**src/rtl/sdio_cmd_uart_logger_if.sv**
```systemverilog
`default_nettype none
// ============================================================================
//  Module   : sdio_cmd_uart_logger_if
//  Purpose  : Bundles the SDIO command-receive inputs, the uart_tx byte
//             handshake and the logger status outputs into one port.
//  Revision : 1.0  initial release
// ============================================================================
interface sdio_cmd_uart_logger_if #(
  parameter int DEPTH = 16
);
  logic [37:0]            cmd_data;
  logic                   cmd_strobe;
  logic                   cmd_error;
  logic                   enable;
  logic                   clear_overflow;
  logic                   uart_tx_send_byte;
  logic [7:0]             uart_tx_byte;
  logic                   uart_tx_active;
  logic [$clog2(DEPTH):0] fifo_count;
  logic                   overflow;

  // Environment side: produces commands, models uart_tx, watches status
  modport master (
    output cmd_data, cmd_strobe, cmd_error, enable, clear_overflow, uart_tx_active,
    input  uart_tx_send_byte, uart_tx_byte, fifo_count, overflow
  );

  // Logger side
  modport slave (
    input  cmd_data, cmd_strobe, cmd_error, enable, clear_overflow, uart_tx_active,
    output uart_tx_send_byte, uart_tx_byte, fifo_count, overflow
  );
endinterface
`default_nettype wire

```
**src/rtl/sdio_cmd_uart_logger.sv**
```systemverilog
`default_nettype none
// ============================================================================
//  Module   : sdio_cmd_uart_logger
//  Purpose  : Buffers received SDIO command words in a FIFO and serialises
//             each as a 6-byte frame {SYNC, {err,lost,cmd[37:32]}, cmd[31:0]}
//             onto the uart_tx byte interface.
//  Revision : 1.0  initial release
// ============================================================================
module sdio_cmd_uart_logger #(
  parameter int         DEPTH     = 16,
  parameter logic [7:0] SYNC_BYTE = 8'hA5
) (
  input  wire                    clock,
  input  wire                    reset_n,
  sdio_cmd_uart_logger_if.slave  bus
);

  localparam int AW = $clog2(DEPTH);
  localparam int PW = AW + 1;

  typedef enum logic [2:0] {
    S_IDLE       = 3'd0,
    S_LOAD       = 3'd1,
    S_SEND       = 3'd2,
    S_WAIT_START = 3'd3,
    S_WAIT_DONE  = 3'd4
  } state_t;

  logic [38:0]   r_mem [DEPTH];
  logic [PW-1:0] r_wr;
  logic [PW-1:0] r_rd;
  logic          r_ovf;
  logic          r_lost;

  state_t        r_state;
  logic [2:0]    r_idx;
  logic [38:0]   r_sh;
  logic          r_lost_cap;
  logic          r_send;
  logic [7:0]    r_byte;

  logic [PW-1:0] w_count;
  logic          w_full;
  logic          w_empty;
  logic          w_pop;
  logic          w_req;
  logic          w_push;
  logic          w_drop;
  logic [2:0]    w_nidx;
  logic [7:0]    w_next_byte;

  // Pointers carry one extra bit so full and empty are distinguishable
  assign w_count = r_wr - r_rd;
  assign w_full  = (w_count == PW'(DEPTH));
  assign w_empty = (w_count == '0);
  // LOAD is only entered with a non-empty FIFO, so it always pops
  assign w_pop   = (r_state == S_LOAD);
  assign w_req   = bus.cmd_strobe & bus.enable;
  // A pop in the same cycle frees a slot, so a full FIFO can still accept
  assign w_push  = w_req & (~w_full | w_pop);
  assign w_drop  = w_req & w_full & ~w_pop;
  assign w_nidx  = r_idx + 3'd1;

  // Select the frame byte that follows the one currently on the wire
  always_comb begin
    w_next_byte = SYNC_BYTE;
    case (w_nidx)
      3'd1:    w_next_byte = {r_sh[38], r_lost_cap, r_sh[37:32]};
      3'd2:    w_next_byte = r_sh[31:24];
      3'd3:    w_next_byte = r_sh[23:16];
      3'd4:    w_next_byte = r_sh[15:8];
      3'd5:    w_next_byte = r_sh[7:0];
      default: w_next_byte = SYNC_BYTE;
    endcase
  end

  // FIFO storage; contents need no reset since occupancy is pointer-based
  always_ff @(posedge clock) begin
    if (w_push) begin
      r_mem[r_wr[AW-1:0]] <= {bus.cmd_error, bus.cmd_data};
    end
  end

  // FIFO pointers plus sticky overflow and the lost-word marker
  always_ff @(posedge clock or negedge reset_n) begin
    if (!reset_n) begin
      r_wr   <= '0;
      r_rd   <= '0;
      r_ovf  <= 1'b0;
      r_lost <= 1'b0;
    end else begin
      if (w_push) r_wr <= r_wr + PW'(1);
      if (w_pop)  r_rd <= r_rd + PW'(1);
      // A drop in the same cycle as a clear keeps the flag set
      if (w_drop)                  r_ovf <= 1'b1;
      else if (bus.clear_overflow) r_ovf <= 1'b0;
      // The marker is consumed by the frame being loaded unless a new drop lands
      if (w_drop)     r_lost <= 1'b1;
      else if (w_pop) r_lost <= 1'b0;
    end
  end

  // Frame serialiser: one byte per uart_tx start/finish handshake
  always_ff @(posedge clock or negedge reset_n) begin
    if (!reset_n) begin
      r_state    <= S_IDLE;
      r_idx      <= 3'd0;
      r_sh       <= '0;
      r_lost_cap <= 1'b0;
      r_send     <= 1'b0;
      r_byte     <= 8'h00;
    end else begin
      r_send <= 1'b0;
      case (r_state)
        S_IDLE: begin
          if (!w_empty) r_state <= S_LOAD;
        end
        S_LOAD: begin
          r_sh       <= r_mem[r_rd[AW-1:0]];
          r_lost_cap <= r_lost;
          r_idx      <= 3'd0;
          r_byte     <= SYNC_BYTE;
          r_send     <= 1'b1;
          r_state    <= S_SEND;
        end
        S_SEND: begin
          r_state <= S_WAIT_START;
        end
        S_WAIT_START: begin
          if (bus.uart_tx_active) r_state <= S_WAIT_DONE;
        end
        S_WAIT_DONE: begin
          if (!bus.uart_tx_active) begin
            if (r_idx == 3'd5) begin
              r_state <= S_IDLE;
            end else begin
              r_idx   <= w_nidx;
              r_byte  <= w_next_byte;
              r_send  <= 1'b1;
              r_state <= S_SEND;
            end
          end
        end
        default: r_state <= S_IDLE;
      endcase
    end
  end

  assign bus.uart_tx_send_byte = r_send;
  assign bus.uart_tx_byte      = r_byte;
  assign bus.fifo_count        = w_count;
  assign bus.overflow          = r_ovf;

endmodule
`default_nettype wire
```
**src/flat_wrapper.sv**
```systemverilog
// flat-port wrapper written by rule: the top's interface ports become plain ports
module sdio_cmd_uart_logger_flat 
#(
  parameter int         DEPTH     = 16,
  parameter logic [7:0] SYNC_BYTE = 8'hA5
)
  (clock, reset_n, bus_cmd_data, bus_cmd_strobe, bus_cmd_error, bus_enable, bus_clear_overflow, bus_uart_tx_active, bus_uart_tx_send_byte, bus_uart_tx_byte, bus_fifo_count, bus_overflow);
  sdio_cmd_uart_logger_if #(.DEPTH(DEPTH)) bus_i ();
  input  wire clock;
  input  wire reset_n;
  input wire logic [$bits(bus_i.cmd_data)-1:0] bus_cmd_data;
  input wire logic [$bits(bus_i.cmd_strobe)-1:0] bus_cmd_strobe;
  input wire logic [$bits(bus_i.cmd_error)-1:0] bus_cmd_error;
  input wire logic [$bits(bus_i.enable)-1:0] bus_enable;
  input wire logic [$bits(bus_i.clear_overflow)-1:0] bus_clear_overflow;
  input wire logic [$bits(bus_i.uart_tx_active)-1:0] bus_uart_tx_active;
  output wire logic [$bits(bus_i.uart_tx_send_byte)-1:0] bus_uart_tx_send_byte;
  output wire logic [$bits(bus_i.uart_tx_byte)-1:0] bus_uart_tx_byte;
  output wire logic [$bits(bus_i.fifo_count)-1:0] bus_fifo_count;
  output wire logic [$bits(bus_i.overflow)-1:0] bus_overflow;
  assign bus_i.cmd_data = bus_cmd_data;
  assign bus_i.cmd_strobe = bus_cmd_strobe;
  assign bus_i.cmd_error = bus_cmd_error;
  assign bus_i.enable = bus_enable;
  assign bus_i.clear_overflow = bus_clear_overflow;
  assign bus_i.uart_tx_active = bus_uart_tx_active;
  assign bus_uart_tx_send_byte = bus_i.uart_tx_send_byte;
  assign bus_uart_tx_byte = bus_i.uart_tx_byte;
  assign bus_fifo_count = bus_i.fifo_count;
  assign bus_overflow = bus_i.overflow;
  sdio_cmd_uart_logger #(.DEPTH(DEPTH), .SYNC_BYTE(SYNC_BYTE)) u_core (.clock(clock), .reset_n(reset_n), .bus(bus_i));
endmodule
```
**config.mk**
```make
export PLATFORM = ihp-sg13g2
export DESIGN_NAME = sdio_cmd_uart_logger_flat
export DESIGN_NICKNAME = d
export VERILOG_FILES = /design/src/rtl/sdio_cmd_uart_logger_if.sv /design/src/rtl/sdio_cmd_uart_logger.sv /design/src/flat_wrapper.sv
export SDC_FILE = /design/constraint.sdc
export NUM_CORES = 1
export LEC_CHECK = 0
export BUFFER_PORTS_ARGS = -buffer_cell sg13g2_buf_1
export CORE_MARGIN = 20
export CORE_UTILIZATION = 60
export CTS_CLUSTER_DIAMETER = 50
export DETAILED_ROUTE_END_ITERATION = 16
export PLACE_DENSITY = 0.82
export SYNTH_ARGS = -nofsm -noshare
export SYNTH_HDL_FRONTEND = slang
export SYNTH_SLANG_ARGS = --single-unit
```
**constraint.sdc**
```tcl
create_clock -name clock -period 3.8 [get_ports clock]
set_input_delay 0.19 -clock clock [delete_from_list [all_inputs] [get_ports clock]]
set_output_delay 0.19 -clock clock [all_outputs]
set_load 0.02 [all_outputs]
```
==> results of run 1 <==
## cells by family after synthesis
group | Yosys count | synth area share
AOI/OAI and AO/OA | 138 | 0.02364
muxes | 861 | 0.3190
and+or+nand+nor | 98 | 0.01494
DFF | 691 | 0.5758
other | 1 | 0.0001235
buffers and inverters | 308 | 0.06148
xor gates and xnor gates | 20 | 0.004938
## sequential cells by signal (all words and copies together), names as in the netlist
register	flops
u_core.bus.uart_tx_byte	8
u_core.r_idx	3
u_core.r_lost	1
u_core.r_wr	5
u_core.bus.overflow	1
u_core.r_state	3
u_core.r_rd	5
u_core.r_sh	39
u_core.r_mem	624
u_core.bus.uart_tx_send_byte	1
u_core.r_lost_cap	1
## power by group
group          switching, mW  internal (mW)
clock                   2.37           5.24
sequential              1.15           14.0
combinational           2.74           4.23
total                   6.26           23.5
## synth_stat cells, types with 6 or more instances
cell | instances | area (sq um)
buf_1 | 142 | 1031
dfrbpq_1 | 691 | 33850
a21oi_1 | 15 | 136.1
buf_8 | 35 | 825.6
buf_2 | 25 | 226.8
a221oi_1 | 7 | 101.6
inv_1 | 57 | 310.3
and2_1 | 6 | 54.43
nand2_1 | 19 | 137.9
buf_4 | 30 | 435.5
mux4_1 | 157 | 5982
nor2_1 | 26 | 188.7
a22oi_1 | 46 | 499.0
nand3_1 | 17 | 154.2
o21ai_1 | 65 | 589.7
mux2_1 | 704 | 12770
xnor2_1 | 15 | 217.7
buf_16 | 17 | 771.1
## final timing paths
check                                  from                         end  slack [ns]  cells after the start
min                        bus_cmd_data[33]         u_core.r_mem[6][33]        0.06                      2
max reg2reg                  u_core.r_rd[2]         u_core.r_mem[2][29]        0.85                     10
max                          u_core.r_rd[2]         u_core.r_mem[2][29]        0.85                     10
min in group asynchronous           reset_n  u_core.bus.uart_tx_byte[4]        0.32                      2
max in group asynchronous           reset_n             u_core.r_sh[29]        2.91                      4
min reg2reg                  u_core.r_wr[4]              u_core.r_wr[4]        0.29                      1
## per-stage QoR
| stage | power (mW) | hold WS (ns) |
|---|---|---|
| after floorplan | 20.51 | 0.2630 |
| after global placement | 21.81 | 0.2721 |
| after detailed placement | 22.09 | 0.2818 |
| after CTS | 29.77 | 0.004937 |
| after global routing | 30.72 | 0.005373 |
| final | 29.79 | 0.05833 |
## cell type report
cell class | instances | area, sq um | share of cell area
Sequential cell | 691 | 33850 | 0.4904
Multi-Input combinational cell | 1117 | 21320 | 0.3088
Clock buffer | 142 | 6202 | 0.08984
Tie cell | 624 | 4529 | 0.06561
Timing Repair Buffer | 343 | 2555 | 0.03701
Inverter | 59 | 324.8 | 0.004705
Clock inverter | 40 | 252.2 | 0.003654
## routing by layer
metal   up-vias  part of all wire  global-route usage
Metal2     9114              0.53              0.2685
Metal1     9534                 -                   -
Metal5        -           0.00038                   0
Metal3      414              0.44              0.1781
Metal4        4             0.027            0.003191
==> flow_metrics.py, run 1 <==
metrics = {
    "synthesis": {
        "synth_seq_cells": 691,
        "synth.yosys.seq_area_share": 0.5758,
        "syn_avg_cell_area_sq_um": 27.77,
        "syn_inst": 2117,
        "synth_area_sq_um": 58790,
        "synthFlopType": "dfrbpq_1",
        "ys_warn_count": 1,
        "yosysUniqueCellTypes": 36,
    },
    "critical_path": {
        "worst_ep_required_time_ns": 4.03,
        "cp_max_fo": 8,
        "crit_slowest_cell": "nand3_1",
        "cp_top_family": "buffers and inverters",
        "worstSetupEndpointType": "flop",
        "worstSetupStartpointType": "flop",
        "cp_cell_sequence": "inv_2 -> buf_1 -> a221oi_1 -> nor4_1 -> or3_1 -> buf_1 -> nand3_1 -> buf_1 -> buf_2 -> mux2_1",
        "path_buf_inv": 5,
        "cp_common_cell": "buf_1",
        "cp.arrival_ns": 3.18,
        "cpPeakStageDelay_ns": 0.60,
        "crit_type": "reg2reg",
    },
    "run_status": {
        "failed_checks": "fanout limit",
        "status": "finished with violations",
    },
    "final_layout": {
        "fin_nets": 2998,
        "antenna_cells": 0,
        "synthToLayoutAreaGrowth_pct": 17.42,
        "layoutNonFillerInstCount": 3016,
        "layout_commonest_cell": "mux2_1",
        "stdcell_area_sq_um": 69030,
        "fin_util": 0.7127,
        "fillerInstances": 3662,
        "drive_gt1_frac": 0.05869,
        "final_cell_mix": "mux2_1, dfrbpq_1, tiehi",
    },
    "pwr": {
        "peakVddDrop_mv": 6.953,
        "p_per_area_nw_per_um2": 431.5,
        "leakagePower_nw": 2318,
    },
    "drt": {
        "metal2Wirelength_um": 56840,
        "drc_errors": 0,
        "drt-total-wl_um": 106900,
        "drtIter0Drc": 973,
        "wl_metal4_um": 2837,
        "vias": 19070,
        "drt_pass1_iterations": 5,
        "wl_metal3_um": 47200,
        "drt-vias-per-instance": 6.322,
        "antenna_left": 0,
        "wl_per_cell_um": 35.45,
    },
    "die": {
        "rows": 82,
        "nWellTaps": 0,
        "die_w_um": 353.0,
        "die_area_sq_um": 124600,
        "ios": 60,
        "core_area_sq_um": 96860,
        "die_h_um": 353.0,
        "start_util": 0.6070,
    },
    "timing": {
        "rsz0062_at_grt": "no",
        "finalHoldViolCount": 0,
        "drv_fanout": 1,
        "skew_ns": 0.01438,
        "finalSetupViolCount": 0,
        "fin_tns_setup_ns": 0,
        "worst_pin_slew_ns": 0.8460,
        "max_slew_margin": 0.6626,
        "final.min_clock_period_ns": 2.954,
        "fin_crit_sh": 0.7773,
        "finalWorstSetupSlack_ns": 0.8461,
        "maxSlewViolCount": 0,
        "fmax_ghz": 0.3385,
    },
    "placement": {
        "post_dp_cell_area_sq_um": 62490,
        "place_ws_ns": 0.9629,
        "place_inst": 2829,
        "gp_congestion": 0.5159,
        "hpwl_um": 77190,
        "port_buffers": 59,
    },
    "grt": {
        "grt_max_degree": 17,
        "grtUsageTotal": 0.1102,
        "antenna_found_initial": 0,
        "grt_pass1_wl_um": 160700,
        "grt_overflow": 0,
        "grt_pass1_vias": 20560,
    },
    "job": {
        "maxCapViolCount": 0,
    },
    "clock_network": {
        "cts.sinks": 691,
        "holdBufCountCts": 4,
        "clockRootBuffer": "buf_16",
        "numCtsBuffers": 117,
        "cts_setup_buffers": 0,
        "clk_pin_slew_ns": 0.02,
        "cts_tree": "built",
        "clock_latency_ns": 0.35,
        "htreeDepth": 4,
        "clockBufferDepth": 3,
        "cts_resized": 0,
    },
    "worst_hold_path": {
        "min_path_type": "in2reg",
    },
}
No activity file was read; power rests on OpenSTA's default activity.
==> inputs of run 2 (changes only) <==
ABC_AREA = 1   (was not set)
CORE_UTILIZATION = 56   (was 60)
PLACE_DENSITY = 0.8   (was 0.82)
clock period = 2.6 ns   (was 3.8 ns; I/O delays follow)
==> flow_metrics.py, run 2 <==
metrics = {
    "grt": {
        "grt_pass1_vias": 31930,
        "grt_max_degree": 17,
        "grtUsageTotal": 0.1361,
        "grt_overflow": 0,
        "grt_pass1_wl_um": 237200,
        "antenna_found_initial": 0,
    },
    "synthesis": {
        "yosysUniqueCellTypes": 35,
        "netlist.area_leader.share": 0.5103,
        "synth_seq_cells": 691,
        "synthFlopType": "dfrbpq_1",
        "synth.yosys.seq_area_share": 0.5103,
        "ys_warn_count": 1,
        "synth_area_leaders": "dfrbpq_1, nand2_1, nand3_1",
        "synth_area_sq_um": 66340,
        "yosysMostFrequentCell": "nand2_1",
        "syn_inst": 4187,
        "yosys.area.top_type": "dfrbpq_1",
        "netlist_top_cells_count": "nand2_1, nand3_1, dfrbpq_1",
        "syn_avg_cell_area_sq_um": 15.84,
    },
    "drt": {
        "drt_pass1_iterations": 5,
        "drt-vias-per-instance": 6.218,
        "drtIter0Drc": 2447,
        "wl_metal3_um": 71270,
        "vias": 32780,
        "antenna_left": 0,
        "drt-total-wl_um": 156800,
        "drc_errors": 0,
        "wl_per_cell_um": 29.74,
        "dr.max_layer_used": "Metal5",
        "metal2Wirelength_um": 72390,
        "wl_metal4_um": 12210,
    },
    "timing": {
        "fmax_ghz": 0.4080,
        "max_slew_margin": 0.6499,
        "finalHoldViolCount": 0,
        "final.min_clock_period_ns": 2.451,
        "fin_crit_sh": 0.9426,
        "rsz0062_at_grt": "no",
        "worst_pin_slew_ns": 0.8779,
        "drv_fanout": 1,
        "skew_ns": 0.008293,
        "finalSetupViolCount": 0,
        "maxSlewViolCount": 0,
        "fin_tns_setup_ns": 0,
    },
    "final_layout": {
        "final_cell_mix": "nand2_1, nand3_1, dfrbpq_1",
        "antenna_cells": 0,
        "fin_util": 0.6590,
        "largest_reg_flops": 624,
        "drive_gt1_frac": 0.08194,
        "synthToLayoutAreaGrowth_pct": 16.15,
        "fin_nets": 5247,
        "stdcell_area_sq_um": 77050,
        "layout_commonest_cell": "nand2_1",
    },
    "pwr": {
        "leakagePower_nw": 2955,
        "peakVddDrop_mv": 18.10,
        "p_per_area_nw_per_um2": 606.0,
    },
    "clock_network": {
        "cts_tree": "built",
        "clockRootBuffer": "buf_16",
        "clk_pin_slew_ns": 0.02,
        "cts_resized": 0,
        "htreeDepth": 4,
        "clock_latency_ns": 0.36,
        "cts.sinks": 691,
        "numCtsBuffers": 121,
        "clockBufferDepth": 3,
    },
    "die": {
        "rows": 90,
        "nWellTaps": 0,
        "die_h_um": 384.2,
        "ios": 60,
        "die_area_sq_um": 147600,
        "start_util": 0.5674,
        "die_w_um": 384.2,
        "core_area_sq_um": 116900,
    },
    "worst_hold_path": {
        "holdPathStages": 3,
        "min_path_type": "in2reg",
    },
    "critical_path": {
        "cp.arrival_ns": 2.68,
        "crit_slowest_cell": "nand4_1",
        "r2r_cells": 13,
        "cp_cell_sequence": "inv_16 -> nand2_2 -> a21oi_2 -> nand2_2 -> nand3_1 -> nand3_1 -> nand2_2 -> nand2_2 -> buf_1 -> nand4_1 -> buf_1 -> nand2_1 -> nand2_1",
        "cpPeakStageDelay_ns": 0.70,
        "cp_max_fo": 8,
        "worst_ep_required_time_ns": 2.83,
        "cp_common_cell": "nand2_2",
        "worstSetupEndpointType": "flop",
        "crit_type": "reg2reg",
        "r2r_slack_ns": 0.15,
        "worstSetupStartpointType": "flop",
    },
    "placement": {
        "gp_congestion": 0.5062,
        "port_buffers": 59,
        "post_dp_cell_area_sq_um": 69940,
        "hpwl_um": 114800,
    },
    "job": {
        "maxCapViolCount": 0,
    },
    "run_status": {
        "failed_checks": "fanout limit",
        "status": "finished with violations",
    },
}
## run 2: worst paths after layout
kind,start,to
worst max-delay path,u_core.r_wr[0],u_core.r_mem[15][15]
worst min-delay path,bus_cmd_data[24],u_core.r_mem[3][24]
worst max register to register,u_core.r_wr[0],u_core.r_mem[15][15]
worst min register to register,u_core.r_mem[12][0],u_core.r_mem[12][0]
max in group asynchronous,reset_n,u_core.r_sh[31]
min in group asynchronous,reset_n,u_core.bus.overflow
## run 2: logic make-up after synthesis
logic type                Yosys count  synth area share
AOI/OAI and AO/OA                 387           0.06061
and+or+nand+nor                  2595            0.3275
other                               1         0.0001094
DFF                               691            0.5103
xor gates and xnor gates           10          0.002188
muxes                               7          0.001915
buffers and inverters             496           0.09737
## run 2: what timing repair did
item,in CTS,in global routing
hold endpoints to repair,92,0
hold buffers,35,0
setup buffers,0,0
setup endpoints to repair,0,0
## run 2: worst max-delay path: cells and delay by family, from the launching register on
family / cells / cell delay, ns
AOI/OAI and AO/OA: 1 / 0.08
buffers and inverters: 3 / 0.48
DFF: 1 / 0.36
and+or+nand+nor: 9 / 1.41
## run 2: metrics by stage
stage	setup WS, ns	power, mW	hold WS [ns]	std cells
final	0.1491	46.69	0.06662	5272
after global routing	0.04252	48.57	0.003278	5272
after CTS	0.2488	46.35	0.004609	5272
after detailed placement	0.2738	34.93	0.2755	5044
after global placement	0.3645	34.48	0.2733	5044
after floorplan	1.034	31.24	0.2112	4810
## run 2: layer usage
layer   vias to the layer above  GRT usage
Metal1                    15910          -
Metal2                    15060     0.3206
Metal3                     1740     0.2242
Metal4                       77   0.008020
Metal5                        -   0.001101
## run 2: layout make-up
| type | count | area [sq um] |
|---|---|---|
| Clock inverter | 51 | 339.3 |
| Inverter | 53 | 342.9 |
| Fill cell | 5739 | 39870 |
| Timing Repair Buffer | 712 | 5770 |
| Sequential cell | 691 | 33850 |
| Tie cell | 624 | 4529 |
| Multi-Input combinational cell | 2999 | 26020 |
| Clock buffer | 142 | 6202 |
## run 2: power by group
group          total (mW)  switching, mW  internal (mW)
combinational        12.4           7.88           4.48
clock                11.3           3.63           7.69
sequential           23.0           1.92           21.1
total                46.7           13.4           33.3
==> inputs of run 3 (changes only) <==
CTS_CLUSTER_SIZE = 6   (was not set)
RECOVER_POWER = 100   (was not set)
==> flow_metrics.py, run 3 (same netlist as run 2, synthesis figures left out) <==
metrics = {
    "die": {
        "ios": 60,
        "nWellTaps": 0,
        "start_util": 0.5674,
        "core_area_sq_um": 116900,
        "die_area_sq_um": 147600,
        "die_h_um": 384.2,
        "rows": 90,
        "die_w_um": 384.2,
    },
    "clock_network": {
        "clockRootBuffer": "buf_16",
        "numCtsBuffers": 171,
        "clk_pin_slew_ns": 0.02,
        "clock_latency_ns": 0.40,
        "cts_setup_buffers": 0,
        "cts_resized": 0,
        "htreeDepth": 5,
        "cts_tree": "built",
        "cts.sinks": 691,
        "holdBufCountCts": 36,
        "clockBufferDepth": 4,
    },
    "pwr": {
        "clkPwrFrac": 0.284,
        "p_comb_frac": 0.251,
        "p_int_mw": 35.50,
        "power_frac_seq": 0.466,
        "leakagePower_nw": 2929,
        "switching_share": 0.2817,
        "p_switching_mw": 13.92,
        "p_total_mw": 49.42,
        "p_per_area_nw_per_um2": 629.7,
        "peakVddDrop_mv": 31.58,
    },
    "drt": {
        "antenna_left": 0,
        "wl_per_cell_um": 30.28,
        "drt-total-wl_um": 159900,
        "drc_errors": 0,
        "drt-vias-per-instance": 6.282,
        "drt_pass1_iterations": 5,
        "drtIter0Drc": 2671,
        "vias": 33180,
    },
    "timing": {
        "rsz0062_at_grt": "no",
        "max_slew_margin": 0.6654,
        "finalHoldViolCount": 0,
        "drv_fanout": 1,
        "final.min_clock_period_ns": 2.485,
        "fin_tns_setup_ns": 0,
        "finalSetupViolCount": 0,
        "maxSlewViolCount": 0,
        "skew_ns": 0.008947,
        "worst_pin_slew_ns": 0.8391,
        "fmax_ghz": 0.4024,
        "fin_crit_sh": 0.9558,
        "finalWorstSetupSlack_ns": 0.1149,
    },
    "worst_hold_path": {
        "min_path_type": "in2async",
    },
    "critical_path": {
        "worstSetupStartpointType": "flop",
        "worstSetupEndpointType": "flop",
        "cp.arrival_ns": 2.76,
        "crit_type": "reg2reg",
        "cp_max_fo": 8,
        "worst_ep_required_time_ns": 2.88,
    },
    "final_layout": {
        "antenna_cells": 0,
        "final_cell_mix": "nand2_1, nand3_1, dfrbpq_1",
        "layout_commonest_cell": "nand2_1",
        "largest_reg_flops": 624,
        "drive_gt1_frac": 0.07478,
        "fin_util": 0.6712,
        "stdcell_area_sq_um": 78480,
        "fin_nets": 5298,
        "synthToLayoutAreaGrowth_pct": 18.31,
    },
    "placement": {
        "gp_congestion": 0.5062,
        "port_buffers": 59,
        "place_ws_ns": 0.2738,
        "hpwl_um": 114800,
        "post_dp_cell_area_sq_um": 69940,
    },
    "run_status": {
        "failed_checks": "fanout limit",
        "status": "finished with violations",
    },
    "grt": {
        "grt_use_metal2": 0.3265,
        "antenna_found_initial": 0,
        "top_usage_layer": "Metal2",
        "grt_pass1_vias": 32280,
        "grt_use_metal4": 0.01312,
        "grt_max_degree": 17,
        "grt_pass1_wl_um": 241800,
        "grt_use_metal3": 0.2246,
        "grtUsageTotal": 0.1389,
        "grt_overflow": 0,
    },
    "job": {
        "maxCapViolCount": 0,
    },
}
==> run 3: cell count changes in the layout (fill, tap and decap cells not counted), moves of 13 or more <==
cell     before   now
buf_8        18     5
inv_2        20     4
buf_2        34    17
buf_16      131   177
nand2_1    1188  1209
nand2_2     190   169
buf_1       621   653
==> run 3: area by class of cell <==
| cell class | instances | area (sq um) |
|---|---|---|
| inverters | 53 | 342.9 |
| multi-input cells | 2999 | 25930 |
| clock inverters | 23 | 147.0 |
| clock buffers | 179 | 8076 |
| flip-flops and latches | 691 | 33850 |
| tie cells | 624 | 4529 |
| repair buffers | 713 | 5610 |
| fillers | 5545 | 38440 |
==> run 3: stage by stage <==
stage               std cells  hold WS, ns
global placement         5044       0.2733
finish                   5282      0.08200
floorplan                4810       0.2112
global route             5282      0.01003
detailed placement       5044       0.2755
CTS                      5282     0.005140
==> run 3: final timing paths <==
kind                            cells after the start          startpoint  slack, ns                  end
worst max-delay path                               14      u_core.r_rd[0]       0.11  u_core.r_mem[2][19]
worst min-delay path                                1             reset_n       0.08  u_core.bus.overflow
worst max register to register                     14      u_core.r_rd[0]       0.11  u_core.r_mem[2][19]
worst min register to register                      2  u_core.r_mem[4][9]       0.29   u_core.r_mem[4][9]
max in group asynchronous                           3             reset_n       1.80      u_core.r_sh[31]
min in group clock                                  4     bus_cmd_data[2]       0.08   u_core.r_mem[9][2]
==> run 3: power by group through the flow <==
stage                     logic, mW  registers (mW)  clock network [mW]
final                          12.4            23.0                14.0
after global routing           13.6            23.3                14.4
after CTS                      12.2            23.0                14.0
after detailed placement       11.9            23.0                   0
after global placement         11.6            22.9                   0
after floorplan                8.96            22.3                   0
==> run 3: worst max-delay path, cell delays in order, from the launching register on <==
cell and delay, ns:
dfrbpq_1 0.32, nand2_2 0.13, a21oi_2 0.09, nand2_1 0.10
nand3_1 0.10, nand2_1 0.10, nand2_1 0.06, nand2_2 0.06
nand2_2 0.10, buf_1 0.13, nand4_1 0.54, buf_1 0.28
buf_2 0.21, nand2_1 0.07, nand2_1 0.06
==> run 3: per-layer routing <==
metal,part of all wire,wire (um),vias to the layer above
Metal5,0.0063,1010,-
Metal2,0.46,73190,15180
Metal4,0.088,14110,88
Metal3,0.45,71600,1950
Metal1,-,-,15960
